Note: the PDK is modified. The flow below ran on IHP SG13G2 with a modified .lib file, in which the cells' delays, pin capacitances and power were randomly rescaled. The results are therefore not those of the original IHP SG13G2. The other PDK files (.lef, .gds, wire RC) are unchanged.

## src/rtl/audio_pkg.sv

```systemverilog
// Shared sample and buffer-state types for the audio output path.
package audio_pkg;

    typedef logic signed [23:0] sample_t;

    typedef struct packed {
        sample_t left;
        sample_t right;
    } stereo_t;

    typedef enum logic {
        FILL = 1'b0,
        RUN  = 1'b1
    } buf_state_t;

endpackage

```

## src/rtl/audio_fifo_mem.sv

```systemverilog
// DEPTH x stereo pair register file: synchronous write, combinational show-ahead read.
module audio_fifo_mem
    import audio_pkg::*;
#(
    parameter int DEPTH = 8,
    parameter int AW    = $clog2(DEPTH)
) (
    input  logic          clk,
    input  logic          wr_en,
    input  logic [AW-1:0] wr_ptr,
    input  stereo_t       wr_dat,
    input  logic [AW-1:0] rd_ptr,
    output stereo_t       rd_dat
);

    stereo_t mem_q [DEPTH];

    always_ff @(posedge clk) begin
        if (wr_en) begin
            mem_q[wr_ptr] <= wr_dat;
        end
    end

    assign rd_dat = mem_q[rd_ptr];

endmodule

```

## src/rtl/audio_out_buffer.sv

```systemverilog
// Stereo FIFO to the codec with a prefill gate; pushes land at the head one edge later,
// full FIFO drops pushes (flagged/counted), draining to empty while running counts an underrun.
module audio_out_buffer
    import audio_pkg::*;
#(
    parameter int DEPTH  = 8,
    parameter int THRESH = 4,
    parameter int CNT_W  = 16
) (
    input  logic                   clk,
    input  logic                   reset,
    input  logic                   in_valid,
    input  logic [23:0]            in_left,
    input  logic [23:0]            in_right,
    output logic                   in_ready,
    input  logic                   write_ready,
    output logic                   write,
    output logic [23:0]            out_left,
    output logic [23:0]            out_right,
    output logic [$clog2(DEPTH):0] level,
    output logic                   overflow,
    output logic                   underrun,
    output logic [CNT_W-1:0]       drop_count,
    output logic [CNT_W-1:0]       underrun_count
);

    localparam int AW = $clog2(DEPTH);
    localparam int LW = AW + 1;

    logic [AW-1:0]    wr_ptr_q, wr_ptr_d, rd_ptr_q, rd_ptr_d;
    logic [LW-1:0]    level_q, level_d;
    buf_state_t       state_q, state_d;
    logic             overflow_q, overflow_d, underrun_q, underrun_d;
    logic [CNT_W-1:0] drop_count_q, drop_count_d, underrun_count_q, underrun_count_d;

    logic    push, drop, pop, underrun_ev, empty;
    stereo_t wr_dat, head;

    // Acceptance looks only at the registered level, so a same-cycle pop never frees a slot.
    assign empty       = (level_q == '0);
    assign push        = in_valid && (level_q < LW'(DEPTH));
    assign drop        = in_valid && !push;
    assign pop         = (state_q == RUN) && write_ready && !empty;
    assign underrun_ev = (state_q == RUN) && write_ready && empty;

    assign wr_dat = '{left: sample_t'(in_left), right: sample_t'(in_right)};

    audio_fifo_mem #(.DEPTH(DEPTH), .AW(AW)) u_mem (
        .clk    (clk),
        .wr_en  (push),
        .wr_ptr (wr_ptr_q),
        .wr_dat (wr_dat),
        .rd_ptr (rd_ptr_q),
        .rd_dat (head)
    );

    always_comb begin
        wr_ptr_d         = wr_ptr_q;
        rd_ptr_d         = rd_ptr_q;
        level_d          = level_q;
        state_d          = state_q;
        overflow_d       = overflow_q;
        underrun_d       = underrun_q;
        drop_count_d     = drop_count_q;
        underrun_count_d = underrun_count_q;

        if (push) begin
            wr_ptr_d = wr_ptr_q + AW'(1);
        end
        if (pop) begin
            rd_ptr_d = rd_ptr_q + AW'(1);
        end
        level_d = level_q + LW'(push) - LW'(pop);

        if (drop) begin
            overflow_d = 1'b1;
            if (drop_count_q != '1) begin
                drop_count_d = drop_count_q + CNT_W'(1);
            end
        end

        case (state_q)
            FILL: begin
                if (level_q >= LW'(THRESH)) begin
                    state_d = RUN;
                end
            end
            RUN: begin
                // Leaving RUN on the event makes the count once-per-underrun.
                if (underrun_ev) begin
                    state_d    = FILL;
                    underrun_d = 1'b1;
                    if (underrun_count_q != '1) begin
                        underrun_count_d = underrun_count_q + CNT_W'(1);
                    end
                end
            end
            default: state_d = FILL;
        endcase
    end

    always_ff @(posedge clk) begin
        if (reset) begin
            wr_ptr_q         <= '0;
            rd_ptr_q         <= '0;
            level_q          <= '0;
            state_q          <= FILL;
            overflow_q       <= 1'b0;
            underrun_q       <= 1'b0;
            drop_count_q     <= '0;
            underrun_count_q <= '0;
        end else begin
            wr_ptr_q         <= wr_ptr_d;
            rd_ptr_q         <= rd_ptr_d;
            level_q          <= level_d;
            state_q          <= state_d;
            overflow_q       <= overflow_d;
            underrun_q       <= underrun_d;
            drop_count_q     <= drop_count_d;
            underrun_count_q <= underrun_count_d;
        end
    end

    assign in_ready       = (level_q < LW'(DEPTH));
    assign write          = pop;
    assign out_left       = empty ? '0 : head.left;
    assign out_right      = empty ? '0 : head.right;
    assign level          = level_q;
    assign overflow       = overflow_q;
    assign underrun       = underrun_q;
    assign drop_count     = drop_count_q;
    assign underrun_count = underrun_count_q;

endmodule

```

## config.mk

```make
export PLATFORM = ihp-sg13g2
export DESIGN_NAME = audio_out_buffer
export DESIGN_NICKNAME = d
export VERILOG_FILES = /design/src/rtl/audio_pkg.sv /design/src/rtl/audio_fifo_mem.sv /design/src/rtl/audio_out_buffer.sv
export SDC_FILE = /design/constraint.sdc
export NUM_CORES = 1
export LEC_CHECK = 0
export BUFFER_PORTS_ARGS = -buffer_cell sg13g2_buf_2
export CORE_MARGIN = 17
export CORE_UTILIZATION = 60
export DETAILED_ROUTE_END_ITERATION = 12
export LIB_FILES = /design/modified/sg13g2_stdcell_typ_1p20V_25C.lib
export PLACE_DENSITY_LB_ADDON = 0.05
export SYNTH_ARGS = -nofsm -noshare
export SYNTH_HDL_FRONTEND = slang
export SYNTH_SLANG_ARGS = --single-unit
```

## constraint.sdc

```tcl
create_clock -name clk -period 2.8 [get_ports clk]
set_input_delay 0.14 -clock clk [delete_from_list [all_inputs] [get_ports clk]]
set_output_delay 0.14 -clock clk [all_outputs]
set_load 0.005 [all_outputs]
```

## ihp-sg13g2_excerpts/config.mk

```make
# From ihp-sg13g2/config.mk (excerpt)
# The design's config.mk overrides what is set with ?=.
export DONT_USE_CELLS += \
sg13g2_lgcp_1 \
sg13g2_sighold \
sg13g2_slgcp_1 \
sg13g2_dfrbp_2
export CORE_MARGIN ?= 17.5
export PLACE_DENSITY ?= 0.65
export MIN_ROUTING_LAYER    ?= Metal2
export MAX_ROUTING_LAYER    ?= Metal5
```

## ihp-sg13g2_excerpts/tech.lef

```lef
# From ihp-sg13g2/lef/sg13g2_tech.lef (excerpt)
LAYER Metal1
  TYPE ROUTING ;
  DIRECTION HORIZONTAL ;
  PITCH 0.42 ;
  WIDTH 0.16 ;
END Metal1
LAYER Metal2
  TYPE ROUTING ;
  DIRECTION VERTICAL ;
  PITCH 0.48 ;
  WIDTH 0.20 ;
END Metal2
LAYER Metal3
  TYPE ROUTING ;
  DIRECTION HORIZONTAL ;
  PITCH 0.42 ;
  WIDTH 0.20 ;
END Metal3
LAYER Metal4
  TYPE ROUTING ;
  DIRECTION VERTICAL ;
  PITCH 0.48 ;
  WIDTH 0.20 ;
END Metal4
LAYER Metal5
  TYPE ROUTING ;
  DIRECTION HORIZONTAL ;
  PITCH 0.42 ;
  WIDTH 0.20 ;
END Metal5
# From ihp-sg13g2/lef/sg13g2_stdcell.lef (excerpt)
SITE CoreSite
  CLASS CORE ;
  SIZE 0.48 BY 3.78 ;
END CoreSite
```

## ihp-sg13g2_excerpts/setRC.tcl

```tcl
# From ihp-sg13g2/setRC.tcl (excerpt)
# Resistance in kohm and capacitance in pF, per um of wire. Final timing uses extracted values instead.
set_layer_rc -layer Metal2 -resistance 2.53519E-03 -capacitance 1.69121E-04
set_layer_rc -layer Metal3 -resistance 1.54329E-03 -capacitance 1.82832E-04
set_layer_rc -layer Metal4 -resistance 6.31424E-04 -capacitance 1.66454E-04
set_layer_rc -layer Metal5 -resistance 6.84051E-04 -capacitance 8.57431E-05
set_wire_rc -signal -resistance 2.07259E-03 -capacitance 1.73072E-04
set_wire_rc -clock -resistance 2.48603E-03 -capacitance 1.44812E-04
```

## ihp-sg13g2_excerpts/modified/cells.lib

```liberty
/* Modified .lib (not the original IHP SG13G2 values) */
/* An excerpt, not the whole library; the values are the modified ones that the flow read. It holds,
   for a selection of cell families, the type with the most total area after synthesis of run 1. It
   also covers part of the worst setup path after synthesis of run 1. Delay tables are given for
   some arcs of that path, cut to the rows and columns near its slews and loads. Of an arc's
   conditions, only those that set its delay on the path are kept. Further tables are examples, with
   their first few index points only. Everything else is left out. */
/* /design/modified/sg13g2_stdcell_typ_1p20V_25C.lib (modified) */
library (sg13g2_stdcell_typ_1p20V_25C) {
  delay_model : table_lookup;
  capacitive_load_unit (1,pf);
  leakage_power_unit : "1pW";
  time_unit : "1ns";
  voltage_unit : "1V";
  input_threshold_pct_fall : 50;
  input_threshold_pct_rise : 50;
  nom_voltage : 1.2;
  output_threshold_pct_fall : 50;
  output_threshold_pct_rise : 50;
  slew_lower_threshold_pct_fall : 20;
  slew_lower_threshold_pct_rise : 20;
  slew_upper_threshold_pct_fall : 80;
  slew_upper_threshold_pct_rise : 80;
  power_lut_template (POWER_7x7ds1) {
    variable_1 : input_transition_time;
    variable_2 : total_output_net_capacitance;
  }
  lu_table_template (TIMING_DELAY_7x7ds1) {
    variable_1 : input_net_transition;
    variable_2 : total_output_net_capacitance;
  }
  power_lut_template (passive_POWER_7x1ds1) {
    variable_1 : input_transition_time;
  }
  cell (sg13g2_a21oi_1) {
    area : 9.072;
    cell_leakage_power : 133.938;
    pin (Y) {
      direction : "output";
      function : "!((A1*A2)+B1)";
      max_capacitance : 0.3;
      timing () {
        related_pin : "A1";
        timing_sense : negative_unate;
        timing_type : combinational;
        cell_rise (TIMING_DELAY_7x7ds1) {
          index_1 ("0.0186, 0.0966, 0.174");
          index_2 ("0.001, 0.0234, 0.039");
          values ( \
            "0.0511321, 0.194786, 0.292922", \
            "0.0791861, 0.230167, 0.328765", \
            "0.0945429, 0.259913, 0.359765" \
          );
        }
      }
    }
    pin (A1) {
      direction : "input";
      capacitance : 0.00397837;
    }
    pin (A2) {
      direction : "input";
      capacitance : 0.00402533;
    }
    pin (B1) {
      direction : "input";
      capacitance : 0.00379934;
    }
  }
  cell (sg13g2_and4_1) {
    area : 14.5152;
    cell_leakage_power : 235.459;
    pin (X) {
      direction : "output";
      function : "(A*B*C*D)";
      max_capacitance : 0.3;
      timing () {
        related_pin : "A";
        timing_sense : positive_unate;
        timing_type : combinational;
        cell_rise (TIMING_DELAY_7x7ds1) {
          index_1 ("0.0186, 0.0966, 0.174");
          index_2 ("0.001, 0.0234, 0.039");
          values ( \
            "0.192293, 0.332338, 0.409348", \
            "0.243123, 0.384328, 0.461201", \
            "0.284638, 0.427393, 0.504778" \
          );
        }
      }
    }
    pin (A) {
      direction : "input";
      capacitance : 0.00267784;
    }
    pin (B) {
      direction : "input";
      capacitance : 0.00282024;
    }
    pin (C) {
      direction : "input";
      capacitance : 0.00281504;
    }
    pin (D) {
      direction : "input";
      capacitance : 0.00282404;
    }
  }
  cell (sg13g2_buf_1) {
    area : 7.2576;
    cell_leakage_power : 163.269;
    pin (X) {
      direction : "output";
      function : "A";
      max_capacitance : 0.3;
      timing () {
        related_pin : "A";
        timing_sense : positive_unate;
        timing_type : combinational;
        cell_fall (TIMING_DELAY_7x7ds1) {
          index_1 ("0.0186, 0.0966, 0.174");
          index_2 ("0.001, 0.0234");
          values ( \
            "0.0732506, 0.149968", \
            "0.118819, 0.197569", \
            "0.146535, 0.227215" \
          );
        }
      }
      internal_power () {
        related_pin : "A";
        rise_power (POWER_7x7ds1) {
          index_1 ("0.0186, 0.0966");
          index_2 ("0.001, 0.0234");
          values ( \
            "0.00400009, 0.00428709", \
            "0.00381013, 0.00404538" \
          );
        }
      }
    }
    pin (A) {
      direction : "input";
      capacitance : 0.00323665;
    }
  }
  cell (sg13g2_buf_2) {
    area : 9.072;
    pin (X) {
      direction : "output";
      function : "A";
      max_capacitance : 0.6;
      timing () {
        related_pin : "A";
        timing_sense : positive_unate;
        timing_type : combinational;
        cell_rise (TIMING_DELAY_7x7ds1) {
          index_1 ("0.0186, 0.0966, 0.174, 0.3294, 0.6408");
          index_2 ("0.001, 0.0468, 0.078");
          values ( \
            "0.0779349, 0.175421, 0.236254", \
            "0.129977, 0.228965, 0.289732", \
            "0.163649, 0.264696, 0.325556", \
            "0.212381, 0.319307, 0.379175", \
            "0.279302, 0.399971, 0.459212" \
          );
        }
        cell_fall (TIMING_DELAY_7x7ds1) {
          index_1 ("0.0186, 0.0966");
          index_2 ("0.001, 0.0468, 0.078");
          values ( \
            "0.0848563, 0.17037, 0.219211", \
            "0.135287, 0.222607, 0.271567" \
          );
        }
      }
    }
    pin (A) {
      direction : "input";
      capacitance : 0.00374554;
    }
  }
  cell (sg13g2_dfrbpq_1) {
    area : 48.9888;
    cell_leakage_power : 459.464;
    pin (Q) {
      direction : "output";
      function : "IQ";
      max_capacitance : 0.3;
      timing () {
        related_pin : "CLK";
        timing_sense : non_unate;
        timing_type : rising_edge;
        cell_fall (TIMING_DELAY_7x7ds1) {
          index_1 ("0.0186, 0.0966, 0.174");
          index_2 ("0.001, 0.0234");
          values ( \
            "0.169714, 0.23003", \
            "0.211083, 0.271538", \
            "0.238895, 0.299318" \
          );
        }
      }
    }
    pin (CLK) {
      direction : "input";
      capacitance : 0.00379446;
      internal_power () {
        rise_power (passive_POWER_7x1ds1) {
          index_1 ("0.0186, 0.0966");
          values ( \
            "0.0112677, 0.0108737" \
          );
        }
      }
    }
    pin (D) {
      direction : "input";
      capacitance : 0.00194488;
    }
    pin (RESET_B) {
      direction : "input";
      capacitance : 0.00696872;
    }
    ff (IQ,IQN) {
      clear : "RESET_B'";
      clocked_on : "CLK";
      next_state : "D";
    }
  }
  cell (sg13g2_inv_1) {
    area : 5.4432;
    cell_leakage_power : 56.7029;
    pin (Y) {
      direction : "output";
      function : "!(A)";
      max_capacitance : 0.3;
      timing () {
        related_pin : "A";
        timing_sense : negative_unate;
        timing_type : combinational;
        cell_rise (TIMING_DELAY_7x7ds1) {
          index_1 ("0.0186, 0.0966");
          index_2 ("0.001, 0.0234, 0.039");
          values ( \
            "0.0289962, 0.119705, 0.180673", \
            "0.0561651, 0.179604, 0.243002" \
          );
        }
      }
    }
    pin (A) {
      direction : "input";
      capacitance : 0.00358431;
    }
  }
  cell (sg13g2_mux2_1) {
    area : 18.144;
    cell_leakage_power : 184.754;
    pin (X) {
      direction : "output";
      function : "(!S*A0)+(S*A1)";
      max_capacitance : 0.3;
      timing () {
        related_pin : "S";
        timing_sense : negative_unate;
        timing_type : combinational;
        when : "(A0 * !A1)";
        cell_fall (TIMING_DELAY_7x7ds1) {
          index_1 ("0.174, 0.3294");
          index_2 ("0.001, 0.0234, 0.039");
          values ( \
            "0.228054, 0.305801, 0.34875", \
            "0.264063, 0.34192, 0.384752" \
          );
        }
      }
      internal_power () {
        related_pin : "S";
        rise_power (POWER_7x7ds1) {
          index_1 ("0.0186, 0.0966");
          index_2 ("0.001, 0.0234");
          values ( \
            "0.0103475, 0.0107814", \
            "0.0102434, 0.0106553" \
          );
        }
      }
    }
    pin (A0) {
      direction : "input";
      capacitance : 0.00397619;
    }
    pin (A1) {
      direction : "input";
      capacitance : 0.00412499;
    }
    pin (S) {
      direction : "input";
      capacitance : 0.00722194;
    }
  }
  cell (sg13g2_nand2_1) {
    area : 7.2576;
    cell_leakage_power : 63.3716;
    pin (Y) {
      direction : "output";
      function : "!(A*B)";
      max_capacitance : 0.3;
    }
    pin (A) {
      direction : "input";
      capacitance : 0.00369399;
    }
    pin (B) {
      direction : "input";
      capacitance : 0.00381199;
    }
  }
  cell (sg13g2_nand2b_1) {
    area : 9.072;
    pin (Y) {
      direction : "output";
      function : "!(!A_N*B)";
      max_capacitance : 0.3;
      timing () {
        related_pin : "A_N";
        timing_sense : positive_unate;
        timing_type : combinational;
        cell_fall (TIMING_DELAY_7x7ds1) {
          index_1 ("0.0966, 0.174");
          index_2 ("0.001, 0.0234");
          values ( \
            "0.149876, 0.302549", \
            "0.181447, 0.33459" \
          );
        }
      }
    }
    pin (A_N) {
      direction : "input";
      capacitance : 0.00286999;
    }
    pin (B) {
      direction : "input";
      capacitance : 0.00387247;
    }
  }
  cell (sg13g2_nor2_1) {
    area : 7.2576;
    cell_leakage_power : 98.679;
    pin (Y) {
      direction : "output";
      function : "!(A+B)";
      max_capacitance : 0.3;
    }
    pin (A) {
      direction : "input";
      capacitance : 0.00419614;
    }
    pin (B) {
      direction : "input";
      capacitance : 0.0040283;
    }
  }
  cell (sg13g2_nor4_1) {
    area : 10.8864;
    pin (Y) {
      direction : "output";
      function : "!(A+B+C+D)";
      max_capacitance : 0.3;
      timing () {
        related_pin : "D";
        timing_sense : negative_unate;
        timing_type : combinational;
        cell_rise (TIMING_DELAY_7x7ds1) {
          index_1 ("0.0186, 0.0966");
          index_2 ("0.001, 0.0234");
          values ( \
            "0.126883, 0.606418", \
            "0.170418, 0.651765" \
          );
        }
      }
    }
    pin (A) {
      direction : "input";
      capacitance : 0.00412171;
    }
    pin (B) {
      direction : "input";
      capacitance : 0.00414414;
    }
    pin (C) {
      direction : "input";
      capacitance : 0.00410182;
    }
    pin (D) {
      direction : "input";
      capacitance : 0.00390897;
    }
  }
  cell (sg13g2_o21ai_1) {
    area : 9.072;
    cell_leakage_power : 203.89;
    pin (Y) {
      direction : "output";
      function : "!((A1+A2)*B1)";
      max_capacitance : 0.3;
      timing () {
        related_pin : "A1";
        timing_sense : negative_unate;
        timing_type : combinational;
        cell_rise (TIMING_DELAY_7x7ds1) {
          index_1 ("0.0186, 0.0966, 0.174");
          index_2 ("0.001, 0.0234");
          values ( \
            "0.070852, 0.237045", \
            "0.101069, 0.271394", \
            "0.120717, 0.300791" \
          );
        }
      }
    }
    pin (A1) {
      direction : "input";
      capacitance : 0.00354013;
    }
    pin (A2) {
      direction : "input";
      capacitance : 0.00350763;
    }
    pin (B1) {
      direction : "input";
      capacitance : 0.00337011;
    }
  }
  cell (sg13g2_or3_1) {
    area : 12.7008;
    cell_leakage_power : 178.008;
    pin (X) {
      direction : "output";
      function : "(A+B+C)";
      max_capacitance : 0.3;
      timing () {
        related_pin : "A";
        timing_sense : positive_unate;
        timing_type : combinational;
        cell_rise (TIMING_DELAY_7x7ds1) {
          index_1 ("0.0186, 0.0966");
          index_2 ("0.001, 0.0234");
          values ( \
            "0.0839233, 0.171856", \
            "0.137075, 0.22552" \
          );
        }
      }
    }
    pin (A) {
      direction : "input";
      capacitance : 0.00334656;
    }
    pin (B) {
      direction : "input";
      capacitance : 0.00326064;
    }
    pin (C) {
      direction : "input";
      capacitance : 0.00309997;
    }
  }
  cell (sg13g2_tiehi) {
    area : 7.2576;
    cell_leakage_power : 48.1949;
    pin (L_HI) {
      direction : "output";
      function : "1";
    }
  }
  cell (sg13g2_xnor2_1) {
    area : 14.5152;
    cell_leakage_power : 212.296;
    pin (Y) {
      direction : "output";
      function : "!(A^B)";
      max_capacitance : 0.3;
      timing () {
        related_pin : "A";
        timing_sense : non_unate;
        timing_type : combinational;
        cell_rise (TIMING_DELAY_7x7ds1) {
          index_1 ("0.0186, 0.0966, 0.174");
          index_2 ("0.001, 0.0234, 0.039");
          values ( \
            "0.0543961, 0.186415, 0.276347", \
            "0.0819378, 0.218583, 0.308879", \
            "0.0990472, 0.246367, 0.337443" \
          );
        }
      }
    }
    pin (A) {
      direction : "input";
      capacitance : 0.00719589;
    }
    pin (B) {
      direction : "input";
      capacitance : 0.00651304;
    }
  }
}
```

The following results are with the modified .lib, not the original.
==> Word-level counts from Yosys, hierarchy flattened <==
Memories as Yosys holds them, arrays and structs flattened. A register that Yosys moved wholly into a read port is not among the register bits.
Cells that the tools add are included.
{ "classes": {"n_eq_ne": 2, "n_reduce_logical": 11, "magnitude_cmp": 2, "muxes": 9, "bitwise_logic": 1, "add_sub_neg": 6} }
{ "op_table": {"columns": ["op", "count"], "rows": [
  ["2-to-1 mux 24 bit", 2],
  ["adder 16 x 1 -> 16 bit (second input constant)", 2],
  ["!= test 16 bit (second input constant)", 2],
  ["adder 3 x 1 -> 3 bit (second input constant)", 2],
  ["2-to-1 mux 3 bit", 2],
  ["logical AND 1 bit", 5],
  ["adder 4 x 1 -> 4 bit", 1],
  ["greater-or-equal comparator 4 x 3 -> 1 bit (second input constant)", 1],
  ["logical NOT 4 bit", 1],
  ["less-than comparator 4 bit (second input constant)", 1],
  ["2-to-1 mux 1 bit", 4],
  ["AND reduction 2 bit", 2],
  ["subtractor 4 x 1 -> 4 bit", 1],
  ["AND reduction 3 bit", 1],
  ["logical NOT 1 bit", 2],
  ["one-hot mux 1 bit (2 select lines)", 1],
  ["inverter 1 bit", 1]
]} }
{ "totals": {"register_bits": 45, "input_bits": 52, "out_inout_bits": 88, "mem_count": 1, "ram_bits": 384} }
{ "mem_list": {"columns": ["name", "depth", "word_bits", "rd", "rd_ports_with_merged_regs", "wr", "line", "text"], "rows": [
  ["u_mem.mem_q", 8, 48, 1, 1, 1, "audio_fifo_mem.sv:16", "stereo_t mem_q [DEPTH];"]
]} }

==> Depth between registers and ports, before layout <==
Gate-level depths: netlist of run 1.
{ "logic_depth": {"depth_word": 5, "depth_mapped": 9, "depth_no_buf": 4} }

==> By module <==
Synthesis of run 1 repeated with hierarchy kept, for this count alone.
{ "hier_totals": {"hier_cells": 1365, "hier_area_um2": 36592.8} }
{ "modules_own_cells": {"columns": ["mod", "area_each_um2", "seq_area_each_um2", "cells_each", "instances"], "rows": [
  ["audio_fifo_mem", 31726.6, 18811.7, 1044, 1],
  ["audio_out_buffer", 4866.2, 2204.5, 321, 1]
]} }

==> Worst setup path before layout of run 1 <==
OpenSTA, ideal clock, no wires.
{ "synth_timing": {"path_type": "flip-flop to flip-flop", "startpoint": "register level_q[3], in the netlist level[3]", "endpoint": "memory u_mem.mem_q[0][10] (netlist bit)", "path_slack_ns": 0.760, "setup_time_ns": 0.139, "stages_incl_launch_ff": 9, "arrival_ns": 1.902, "path_cell_list": "dfrbpq_1 -> buf_1 -> nand2b_1 -> buf_2 -> nor4_1 -> buf_1 -> buf_2 -> buf_2 -> mux2_1"} }
{ "synth_via": {"elab_chain_cells": 4} }
{ "synth_lines": {"columns": ["element", "line", "text"], "rows": [
  ["start: declaration", "audio_out_buffer.sv:31", "logic [LW-1:0] level_q, level_d;"],
  ["start signal: assignment", "audio_out_buffer.sv:115", "level_q <= level_d;"],
  ["less-than comparator 4 bit", "audio_out_buffer.sv:41", "assign push = in_valid && (level_q < LW'(DEPTH));"],
  ["logical AND 1 bit", "audio_out_buffer.sv:41", null],
  ["2-to-1 mux 1 bit", "audio_fifo_mem.sv:19", "if (wr_en) begin"],
  ["2-to-1 mux 1 bit (not written as such)", "audio_fifo_mem.sv:20", "mem_q[wr_ptr] <= wr_dat;"],
  ["end: declaration", "audio_fifo_mem.sv:16", null]
]} }
Every way passes these cells.

==> The excerpt's cells in the synthesized netlist of run 1 <==
{ "synth_cell_usage": {"columns": ["cell", "count", "area_um2"], "rows": [
  ["dfrbpq_1", 432, 21163.2],
  ["mux2_1", 392, 7112.4],
  ["buf_1", 116, 841.9],
  ["a21oi_1", 71, 644.1],
  ["nand2_1", 66, 479.0],
  ["nand2b_1", 52, 471.7],
  ["buf_2", 37, 335.7],
  ["nor2_1", 36, 261.3],
  ["o21ai_1", 18, 163.3],
  ["and4_1", 10, 145.2],
  ["inv_1", 14, 76.2],
  ["nor4_1", 7, 76.2],
  ["xnor2_1", 4, 58.1],
  ["or3_1", 4, 50.8],
  ["tiehi", 1, 7.3],
  ["other types (22)", 197, 4868.0],
  ["total", 1457, 36754.3]
]} }

==> Cell delays on the worst setup path before layout of run 1 <==
OpenSTA, ideal clock, no wires.
{ "synth_launch": {"path_type": "flip-flop to flip-flop", "launch_clk_at_ns": 0.0000} }
{ "synth_arcs": {"columns": ["cell", "pins", "edge_in_out", "input_transition_ns", "load_pF", "cell_delay_ns", "out_arrival_ns"], "rows": [
  ["dfrbpq_1", "CLK -> Q", "rise -> fall", 0.0000, 0.0082, 0.1792, 0.1792],
  ["buf_1", "A -> X", "fall -> fall", 0.0386, 0.0222, 0.1581, 0.3374],
  ["nand2b_1", "A_N -> Y", "fall -> fall", 0.1064, 0.0037, 0.1722, 0.5095],
  ["buf_2", "A -> X", "fall -> fall", 0.0713, 0.0260, 0.1662, 0.6758],
  ["nor4_1", "D -> Y", "fall -> rise", 0.0736, 0.0033, 0.2065, 0.8823],
  ["buf_1", "A -> X", "rise -> rise", 0.2296, 0.0104, 0.1983, 1.0805],
  ["buf_2", "A -> X", "rise -> rise", 0.0805, 0.0659, 0.2552, 1.3357],
  ["buf_2", "A -> X", "rise -> rise", 0.1986, 0.0729, 0.3241, 1.6598],
  ["mux2_1", "S -> X", "rise -> fall", 0.2193, 0.0020, 0.2419, 1.9017]
]} }
{ "synth_path_end": {"arrival_ns": 1.9017, "required_ns": 2.6614, "path_slack_ns": 0.7597} }

The following results are with the modified .lib, not the original.
==> results.rst, run 1 <==
.. list-table::
   :header-rows: 1

   * - Metric
     - Value
   * - Instance area after placement
     - 41000 um^2
   * - Finish-stage setup viols
     - 0
   * - Beginning of the worst hold path
     - in_valid
   * - Leading post-synthesis cells by cell area
     - sg13g2_dfrbpq_1 (58%), sg13g2_mux2_1 (19%), sg13g2_mux4_1 (10%)
   * - Data arrival, critical path
     - 2480 ps
   * - Total power
     - approximately 17 mW
   * - Clock period minus final worst setup slack
     - 2620 ps
   * - Number of max-fanout violations in the final report
     - 0
   * - Post-synthesis cell type count
     - 37
   * - Buffers on Ports
     - 139
   * - Synthesis-stage register bit count
     - ~430
   * - Most used standard cells in the synthesized netlist
     - sg13g2_dfrbpq_1 (432), sg13g2_mux2_1 (392), sg13g2_buf_1 (116)
   * - TritonCTS clock tree
     - built
   * - Count of placed standard cells including taps
     - about 2.0k
   * - GRT overflow
     - 0
   * - Fill count
     - 2317
   * - Slew @ Worst Pin
     - 794 ps
   * - Placeable core region
     - 59800 um^2
   * - Area of the mapped netlist
     - 36800 um^2
   * - Setup repair after global routing missed its margin
     - yes
   * - Number of hold violations in the final report
     - 0
   * - Outcome
     - completed
   * - Origin of the critical flop-to-flop path
     - drop_count[1]
   * - Leading cell type by number of instances after synthesis
     - sg13g2_dfrbpq_1
   * - Antenna Nets Post-Route
     - 0
   * - Final design utilization
     - 0.746
   * - Number of nets in the finished design
     - ~2.2k
   * - Max-Slew Margin vs Limit
     - 0.683
   * - WL per Instance
     - 28.6 um
   * - Max Root-Sink Buffers
     - 3
   * - Clock net sink count
     - 432
   * - Setup total negative slack
     - 0 ps
   * - Final weighted congestion in routability-driven placement
     - 0.499
   * - Vias after detailed routing
     - roughly 12k
   * - Remaining routing DRC violations
     - 0
   * - Element type at the critical path end
     - output port
   * - Via density per instance
     - around 5.8
   * - Wire length of the first global-routing pass
     - roughly 95 mm
   * - Maximum resistive drop on vdd
     - 5.52 mV
   * - Post-layout instance area
     - 44600 um^2
   * - Layout overhead on the synthesized area
     - 21.4%
   * - Largest net degree at the start of global routing
     - 9
   * - Well Taps
     - 0
   * - Leakage component of the power
     - 1180 nW
   * - Mean instance size in the synthesized netlist
     - around 25 um^2
   * - Final clock period utilization by the worst path
     - 0.937
   * - Num ports
     - 140
   * - Peak Freq
     - 381 MHz
   * - Die extent in y
     - about 280 um
   * - HPWL reported at the end of detailed placement
     - 45.0 mm
   * - H-tree lvl count
     - 3
   * - Width of the die
     - 282 um
   * - Maximum fanout along the worst path
     - 8
   * - Type of the worst setup path
     - reg -> out
   * - Power density cells
     - 375 nW/um^2
   * - Wirelength, routed
     - ~61 mm
   * - Clock-pin slew of the registers on the worst-case setup and hold paths
     - 40 ps
   * - Fin. max-slew vios
     - 0
   * - Worst-Skew Late Latency
     - 580 ps
   * - Antenna Diode Count
     - 0
   * - Vias in the first global route
     - ~13k
   * - Synth Warn #
     - 1
   * - TritonCTS Buffers
     - 63
   * - Mapped Cells
     - 1457
   * - Reg2reg setup slack
     - about 270 ps
   * - Share of layout cells above drive strength 1
     - 0.136
   * - Minimum setup slack after placement
     - 226 ps
   * - Row Count
     - 64
   * - Top-area cell type share of the netlist area
     - 0.576
   * - Initial DRC count
     - 581
   * - CP Launch Type
     - flip-flop
   * - Area enclosed by the die boundary
     - ~80000 um^2
   * - Initial antenna violation count
     - 0
   * - Required time worst endpoint
     - about 2700 ps
   * - Final-layout worst hold slack
     - 109 ps
   * - Total of max-cap violations
     - 0
   * - Library cell used as clock root buffer
     - sg13g2_buf_8
   * - Main flop type after synthesis
     - sg13g2_dfrbpq_1
   * - Final setup margin
     - about 180 ps
   * - Class of the worst hold path
     - in -> reg
   * - Cell taking the most area after synthesis
     - sg13g2_dfrbpq_1
   * - Number of standard cells in the layout, taps in and fillers out
     - 2128
   * - Total GRT Usage
     - 0.0987
   * - Initial core utilization
     - 0.615
   * - Post-route clock skew
     - 11.4 ps
   * - Number of search-and-repair iterations in the first detailed-routing pass
     - 4
   * - Portion of the post-synthesis area used by sequential elements
     - 0.576
[cell families (layout without fill, tap and decap cells)]
family	Yosys count	after routing	synth area share
compound gates	96	96	0.0246
xor+xnor	8	8	0.00316
buf+inv	183	423	0.0417
flops	432	432	0.576
mux	489	489	0.294
other cells	1	432	0.000197
simple gates	248	248	0.0610
[worst paths after layout]
kind	endpoint	depth (start not counted)
max reg2reg	drop_count[4]	4
min reg2reg	overflow	2
min	level[2]	4
max	out_left[17]	6
[worst max-delay path, cell delays in order, from the launching register on]
cell and delay [ps]:
sg13g2_dfrbpq_1 410, sg13g2_buf_4 400, sg13g2_buf_1 350, sg13g2_mux4_1 300
sg13g2_nand2_1 110, sg13g2_a21oi_1 170, sg13g2_buf_2 180
[report_power, final]
part / switching (mW) / internal (mW)
clock network: 2.19 / 2.20
registers: 0.501 / 10.0
logic: 0.683 / 1.17
[sequential cells by signal, summed over array words and instances, names as in the netlist, named ones only]
name	cells
wr_ptr_q	3
drop_count	16
underrun_count	16
state_q	1
level	4
underrun	1
overflow	1
u_mem.mem_q	384
rd_ptr_q	3
[area by class of cell]
class	count	area (um^2)	area share
Clock buffer	65	2750	0.0617
Inverter	14	76.2	0.00171
Multi-Input combinational cell	841	14100	0.315
Sequential cell	432	21200	0.474
Tie cell	432	3140	0.0703
Timing Repair Buffer	344	3430	0.0769
[cell usage in the layout, fill, tap and decap left out, drive strengths merged, types with 4 or more instances in the layout]
cell type,netlist,final
nand4,13,13
buf,169,360
a221oi,4,4
dfrbpq,432,432
nand2,67,67
xor2,4,4
nand3,9,9
nor2,36,36
mux2,393,393
nor3,24,24
nor2b,7,7
tiehi,1,432
xnor2,4,4
and4,10,10
nor4,10,10
o21ai,18,18
a21oi,72,72
inv,14,14
dlygate4sd3,0,49
mux4,96,96
and2,7,7
or3,5,5
nand2b,52,52
[per-layer routing]
metal,wire [um],share of wire,global-route usage,up-vias
Metal1,-,-,-,6574
Metal5,9,0.00015,0,-
Metal3,26500,0.44,0.157,130
Metal2,33700,0.55,0.248,5569
Metal4,640,0.011,0.000162,4
[what timing repair did]
| action | CTS | global route |
|---|---|---|
| setup endpoints to repair | 29 | 30 |
| hold endpoints to repair | 388 | 0 |
| cloned | 0 | 0 |
| hold buffers | 49 | 0 |
| pin swaps | 1 | 0 |
| setup buffers | 2 | 0 |
| resized for setup | 3 | 8 |
No activity file was read; power rests on OpenSTA's default activity.
==> run 2: changes to the inputs <==
CORE_MARGIN = unset   (was 17)
CORE_UTILIZATION = 64   (was 60)
RECOVER_POWER = 100   (was unset)
clock period = 3.1 ns   (was 2.8 ns; I/O delays follow)
The following results are with the modified .lib, not the original.
==> results.rst, run 2 (synthesis gave the netlist of run 1 again) <==
.. list-table::
   :header-rows: 1

   * - Metric
     - Value
   * - Setup repair after global routing missed its margin
     - no
   * - Outcome
     - completed
   * - Net switching power figure
     - between 3 and 4 mW
   * - Die extent in y
     - 275 um
   * - Data arrival, critical path
     - 2720 ps
   * - DR top layer
     - Metal4
   * - Num ports
     - 140
   * - Internal power summed over all cells
     - 12.1 mW
   * - CP Launch Type
     - flip-flop
   * - Final weighted congestion in routability-driven placement
     - 0.499
   * - Class of the worst hold path
     - in -> reg
   * - Post-layout instance area
     - 44400 um^2
   * - TritonCTS Buffers
     - 63
   * - Largest net degree at the start of global routing
     - 9
   * - Type of the worst setup path
     - reg -> out
   * - HPWL reported at the end of detailed placement
     - roughly 46 mm
   * - Library cell used as clock root buffer
     - sg13g2_buf_8
   * - Initial core utilization
     - 0.646
   * - Final clock period utilization by the worst path
     - 0.928
   * - Instance area after placement
     - a little over 40000 um^2
   * - Peak Freq
     - between 300 and 400 MHz
   * - Max FFs per register
     - 384
   * - Number of search-and-repair iterations in the first detailed-routing pass
     - 4
   * - Element type at the critical path end
     - output port
   * - Metal4 wire length
     - 905 um
   * - Setup total negative slack
     - 0 ps
   * - Commonest non-fill, non-tap cells in the layout
     - sg13g2_dfrbpq_1 (432), sg13g2_tiehi (432), sg13g2_mux2_1 (392), sg13g2_buf_1 (152), sg13g2_buf_2 (135)
   * - Post-route clock skew
     - 15.9 ps
   * - Final-layout worst hold slack
     - about 210 ps
   * - Via density per instance
     - 5.85
   * - Row Count
     - 63
   * - Area enclosed by the die boundary
     - 75400 um^2
   * - Layout overhead on the synthesized area
     - 20.7%
   * - Buffers on Ports
     - between 100 and 150
   * - Power density cells
     - 341 nW/um^2
   * - Total of max-cap violations
     - 0
   * - Max-Slew Margin vs Limit
     - 0.669
   * - Wl on Metal2
     - 34.4 mm
   * - Fraction of power consumed by combinational cells
     - 0.110
   * - Clock share of power
     - 0.261
   * - Initial antenna violation count
     - 0
   * - Initial DRC count
     - 485
   * - Remaining routing DRC violations
     - 0
   * - Number of standard cells in the layout, taps in and fillers out
     - between 2k and 2.5k
   * - Maximum fanout along the worst path
     - 8
   * - Max Root-Sink Buffers
     - 3
   * - Number of nets in the finished design
     - approximately 2.2k
   * - Wirelength, routed
     - 61.7 mm
   * - Required time worst endpoint
     - just under 3000 ps
   * - Clock-pin slew of the registers on the worst-case setup and hold paths
     - 40 ps
   * - Sequential share of power
     - 0.628
   * - Share of layout cells above drive strength 1
     - 0.0994
   * - Total GRT Usage
     - 0.106
   * - Vias after detailed routing
     - 12.4k
   * - Wire length of the first global-routing pass
     - a little under 100 mm
   * - H-tree lvl count
     - 3
   * - WL per Instance
     - 29.1 um
   * - Well Taps
     - 0
   * - Count of placed standard cells including taps
     - 2007
   * - Antenna Nets Post-Route
     - 0
   * - Final design utilization
     - 0.779
   * - Detailed-routed wire length on Metal3
     - 26.4 mm
   * - Worst-Skew Late Latency
     - approximately 580 ps
   * - Vias in the first global route
     - 13.5k
   * - GRT overflow
     - 0
   * - Finish-stage setup viols
     - 0
   * - Number of max-fanout violations in the final report
     - 0
   * - Antenna Diode Count
     - 0
   * - Number of hold violations in the final report
     - 0
   * - TritonCTS clock tree
     - built
   * - Sw frac
     - 0.202
   * - Slew @ Worst Pin
     - 831 ps
   * - Width of the die
     - 275 um
   * - Placeable core region
     - roughly 57000 um^2
   * - Clock period minus final worst setup slack
     - roughly 2900 ps
   * - Fin. max-slew vios
     - 0
   * - Maximum resistive drop on vdd
     - 7.90 mV
   * - Leakage component of the power
     - 1040 nW
   * - Most flops, register
     - u_mem.mem_q
   * - Clock net sink count
     - 432
-- run 2: cell type report --
class | instances | area, um^2
fillers | 2074 | 12600
repair buffers | 339 | 3180
tie cells | 432 | 3140
inverters | 14 | 76.2
multi-input cells | 841 | 14100
flip-flops and latches | 432 | 21200
clock buffers | 65 | 2750
-- run 2: worst max-delay path: stages, from the launching register on --
cell             delay [ps]
sg13g2_dfrbpq_1         420
sg13g2_buf_2            450
sg13g2_buf_1            510
sg13g2_mux4_1           340
sg13g2_nand2b_1         140
sg13g2_a21oi_1          130
sg13g2_buf_2            150
-- run 2: worst paths after layout --
| path | startpoint | endpoint | slack, ps | depth (start not counted) |
|---|---|---|---|---|
| max | flip-flop | out_right[19] | 220 | 6 |
| min | write_ready | level[3] | 210 | 4 |
| max reg2reg | level[3] | u_mem.mem_q[2][23] | 270 | 6 |
| min reg2reg | overflow | overflow | 370 | 2 |
-- run 2: repair_timing --
action | CTS | global route
gates resized for setup | 3 | 1
hold endpoints to repair | 385 | 0
hold buffers | 49 | 0
pin swaps | 1 | 0
setup buffers | 3 | 0
setup endpoints to repair | 23 | 16
-- run 2: power groups by stage --
stage	clock network, mW	logic [mW]	registers [mW]
2_1_floorplan	0	1.36	9.43
3_3_place_gp	0	1.59	9.56
3_5_place_dp	0	1.62	9.60
4_1_cts	3.99	1.68	9.50
5_1_grt	4.17	1.81	9.56
6_report	3.95	1.67	9.49
-- run 2: metrics by stage --
stage	total power [mW]	setup WS, ps
4_1_cts	15.2	25.2
5_1_grt	15.5	34.1
3_3_place_gp	11.1	127
2_1_floorplan	10.8	1060
3_5_place_dp	11.2	59.4
6_report	15.1	225
-- run 2: metal layers --
| metal | GRT usage | vias to the layer above |
|---|---|---|
| Metal1 | - | 6585 |
| Metal2 | 0.272 | 5659 |
| Metal3 | 0.164 | 166 |
| Metal4 | 0.000680 | 0 |
| Metal5 | 0 | - |
==> run 3: changes to the inputs <==
CELL_PAD_IN_SITES_DETAIL_PLACEMENT = 1   (was unset)
CELL_PAD_IN_SITES_GLOBAL_PLACEMENT = 1   (was unset)
CORE_UTILIZATION = 56   (was 64)
The following results are with the modified .lib, not the original.
==> results.rst, run 3 (synthesis gave the netlist of run 1 again) <==
.. list-table::
   :header-rows: 1

   * - Metric
     - Value
   * - WL per Instance
     - 32.0 um
   * - Initial antenna violation count
     - 0
   * - Sw frac
     - 0.205
   * - Buffers on Ports
     - 139
   * - Total power
     - 15.2 mW
   * - Wirelength, routed
     - between 60 and 70 mm
   * - Area of combinational cells with multiple inputs
     - 14100 um^2
   * - Antenna Nets Post-Route
     - 0
   * - Outcome
     - completed
   * - Class of the worst hold path
     - in -> reg
   * - Fraction of power consumed by combinational cells
     - 0.112
   * - Clock period minus final worst setup slack
     - 2890 ps
   * - Endpoint with the worst hold slack
     - level[3]
   * - Sequential share of power
     - 0.625
   * - Final weighted congestion in routability-driven placement
     - 0.485
   * - Clock net sink count
     - 432
   * - Initial DRC count
     - 555
   * - Post-route clock skew
     - 10.9 ps
   * - Row Count
     - 67
   * - Net switching power figure
     - ~3.1 mW
   * - Area enclosed by the die boundary
     - 84800 um^2
   * - Most flops, register
     - u_mem.mem_q
   * - Worst-Skew Late Latency
     - 590 ps
   * - Total of max-cap violations
     - 0
   * - Number of search-and-repair iterations in the first detailed-routing pass
     - 4
   * - Max-Slew Margin vs Limit
     - 0.678
   * - Element type at the critical path end
     - flip-flop
   * - Library cell used as clock root buffer
     - sg13g2_buf_8
   * - Remaining routing DRC violations
     - 0
   * - Commonest non-fill, non-tap cells in the layout
     - sg13g2_dfrbpq_1 (432), sg13g2_tiehi (432), sg13g2_mux2_1 (392), sg13g2_buf_1 (157), sg13g2_buf_2 (126)
   * - Origin of the critical flop-to-flop path
     - level[3]
   * - Ordered list of cells on the worst path
     - nand2b_1 > nor3_1 > buf_1 > buf_8 > buf_1 > mux2_1
   * - Setup total negative slack
     - 0 ps
   * - Fin. max-slew vios
     - 0
   * - Vias in the first global route
     - 14.1k
   * - Slew @ Worst Pin
     - 808 ps
   * - CP max-delay cell
     - sg13g2_buf_1
   * - GRT overflow
     - 0
   * - Antenna Diode Count
     - 0
   * - Maximum fanout along the worst path
     - 8
   * - Share of layout cells above drive strength 1
     - 0.0975
   * - Max Root-Sink Buffers
     - 3
   * - Die extent in y
     - around 290 um
   * - Fill count
     - 3442
   * - Data arrival, critical path
     - 3330 ps
   * - Capture instance of the worst register-to-register path
     - u_mem.mem_q[5][27]
   * - Well Taps
     - 0
   * - Via density per instance
     - 5.79
   * - Placeable core region
     - 64800 um^2
   * - Type of the worst setup path
     - reg -> reg
   * - Reg2reg setup slack
     - ~210 ps
   * - Clock share of power
     - 0.263
   * - Required time worst endpoint
     - 3540 ps
   * - Number of hold violations in the final report
     - 0
   * - Total GRT Usage
     - 0.104
   * - CP Launch Type
     - flip-flop
   * - TritonCTS Buffers
     - 63
   * - Num ports
     - 140
   * - Power density cells
     - 342 nW/um^2
   * - Clock-pin slew of the registers on the worst-case setup and hold paths
     - 40 ps
   * - HPWL reported at the end of detailed placement
     - 49.6 mm
   * - Beginning of the worst hold path
     - write_ready
   * - Peak Freq
     - 346 MHz
   * - TritonCTS clock tree
     - built
   * - Final clock period utilization by the worst path
     - 0.933
   * - FF/Latch Area
     - about 21000 um^2
   * - Setup repair after global routing missed its margin
     - no
   * - Delay of the slowest cell on the worst path
     - about 550 ps
   * - Number of nets in the finished design
     - 2176
   * - Finish-stage setup viols
     - 0
   * - Vias after detailed routing
     - 12.3k
   * - Maximum resistive drop on vdd
     - 6.42 mV
   * - Largest net degree at the start of global routing
     - 9
   * - H-tree lvl count
     - 3
   * - WHS Path Cells
     - 4
   * - Initial core utilization
     - 0.567
   * - Max FFs per register
     - 384
   * - Internal power summed over all cells
     - 12.1 mW
   * - Leakage component of the power
     - 1270 nW
   * - Number of max-fanout violations in the final report
     - 0
   * - Wire length of the first global-routing pass
     - 105 mm
   * - Worst reg2reg path depth
     - 6
   * - Critical path's most frequent cell
     - sg13g2_buf_1
   * - Layout overhead on the synthesized area
     - 20.8%
   * - Width of the die
     - 291 um
run 3: cell types whose count changed in the layout (fill, tap and decap cells not counted):
cell,change
sg13g2_buf_2,-9
sg13g2_buf_8,+2
sg13g2_buf_4,+3
sg13g2_buf_1,+5
run 3: final cells by class:
cell class              count  area share
clock buffers              65      0.0620
inverters                  14     0.00172
multi-input cells         841       0.316
flip-flops and latches    432       0.477
tie cells                 432      0.0706
repair buffers            340      0.0726
run 3: repair_timing:
action | 4_1_cts | 5_1_grt
endpoints found under the hold margin | 385 | 0
gates resized for setup | 2 | 1
endpoints found under the setup margin | 11 | 16
hold buffers | 49 | 0
setup buffers | 0 | 1
pin swaps | 0 | 1
run 3: worst max-delay path, delay by kind of cell (launching register included):
| kind | cells | cell delay, ps |
|---|---|---|
| buffers and inverters | 3 | 1400 |
| multiplexers | 1 | 320 |
| AND/OR/NAND/NOR | 2 | 780 |
| flip-flops | 1 | 240 |
run 3: how the worst max path moves through the flow:
stage	start	to	slack, ps	depth (start not counted)
after floorplan	in_valid	u_mem.mem_q[2][27]	1060	9
after global placement	level[1]	out_left[3]	570	6
after detailed placement	in_valid	u_mem.mem_q[2][12]	440	7
after CTS	level[1]	out_left[3]	3	6
after global routing	flip-flop	out_right[9]	20	6
final	level[3]	u_mem.mem_q[5][27]	210	6
run 3: power by group through the flow:
stage / clock network, mW / logic [mW] / registers [mW]
after detailed placement: 0 / 1.67 / 9.60
after CTS: 4.03 / 1.72 / 9.50
after global routing: 4.25 / 1.85 / 9.57
after floorplan: 0 / 1.36 / 9.43
after global placement: 0 / 1.62 / 9.56
final: 3.99 / 1.70 / 9.50
run 3: metal layers:
layer   vias up  global-route usage  routed length (um)
Metal1     6573                   -                   -
Metal2     5638               0.271               39500
Metal3       91               0.157               27700
Metal4        0             0.00111                 784
Metal5        -                   0                   0
run 3: metrics by stage:
step	utilization	instances	setup slack (ps)	cell area, um^2	hold slack, ps
finish	0.685	2124	209	44400	189
global route	0.685	2124	18.6	44400	203
CTS	0.689	2123	3.05	44600	153
detailed placement	0.634	2009	439	41100	363
global placement	0.634	2009	573	41100	347
floorplan	-	1888	1060	39900	334
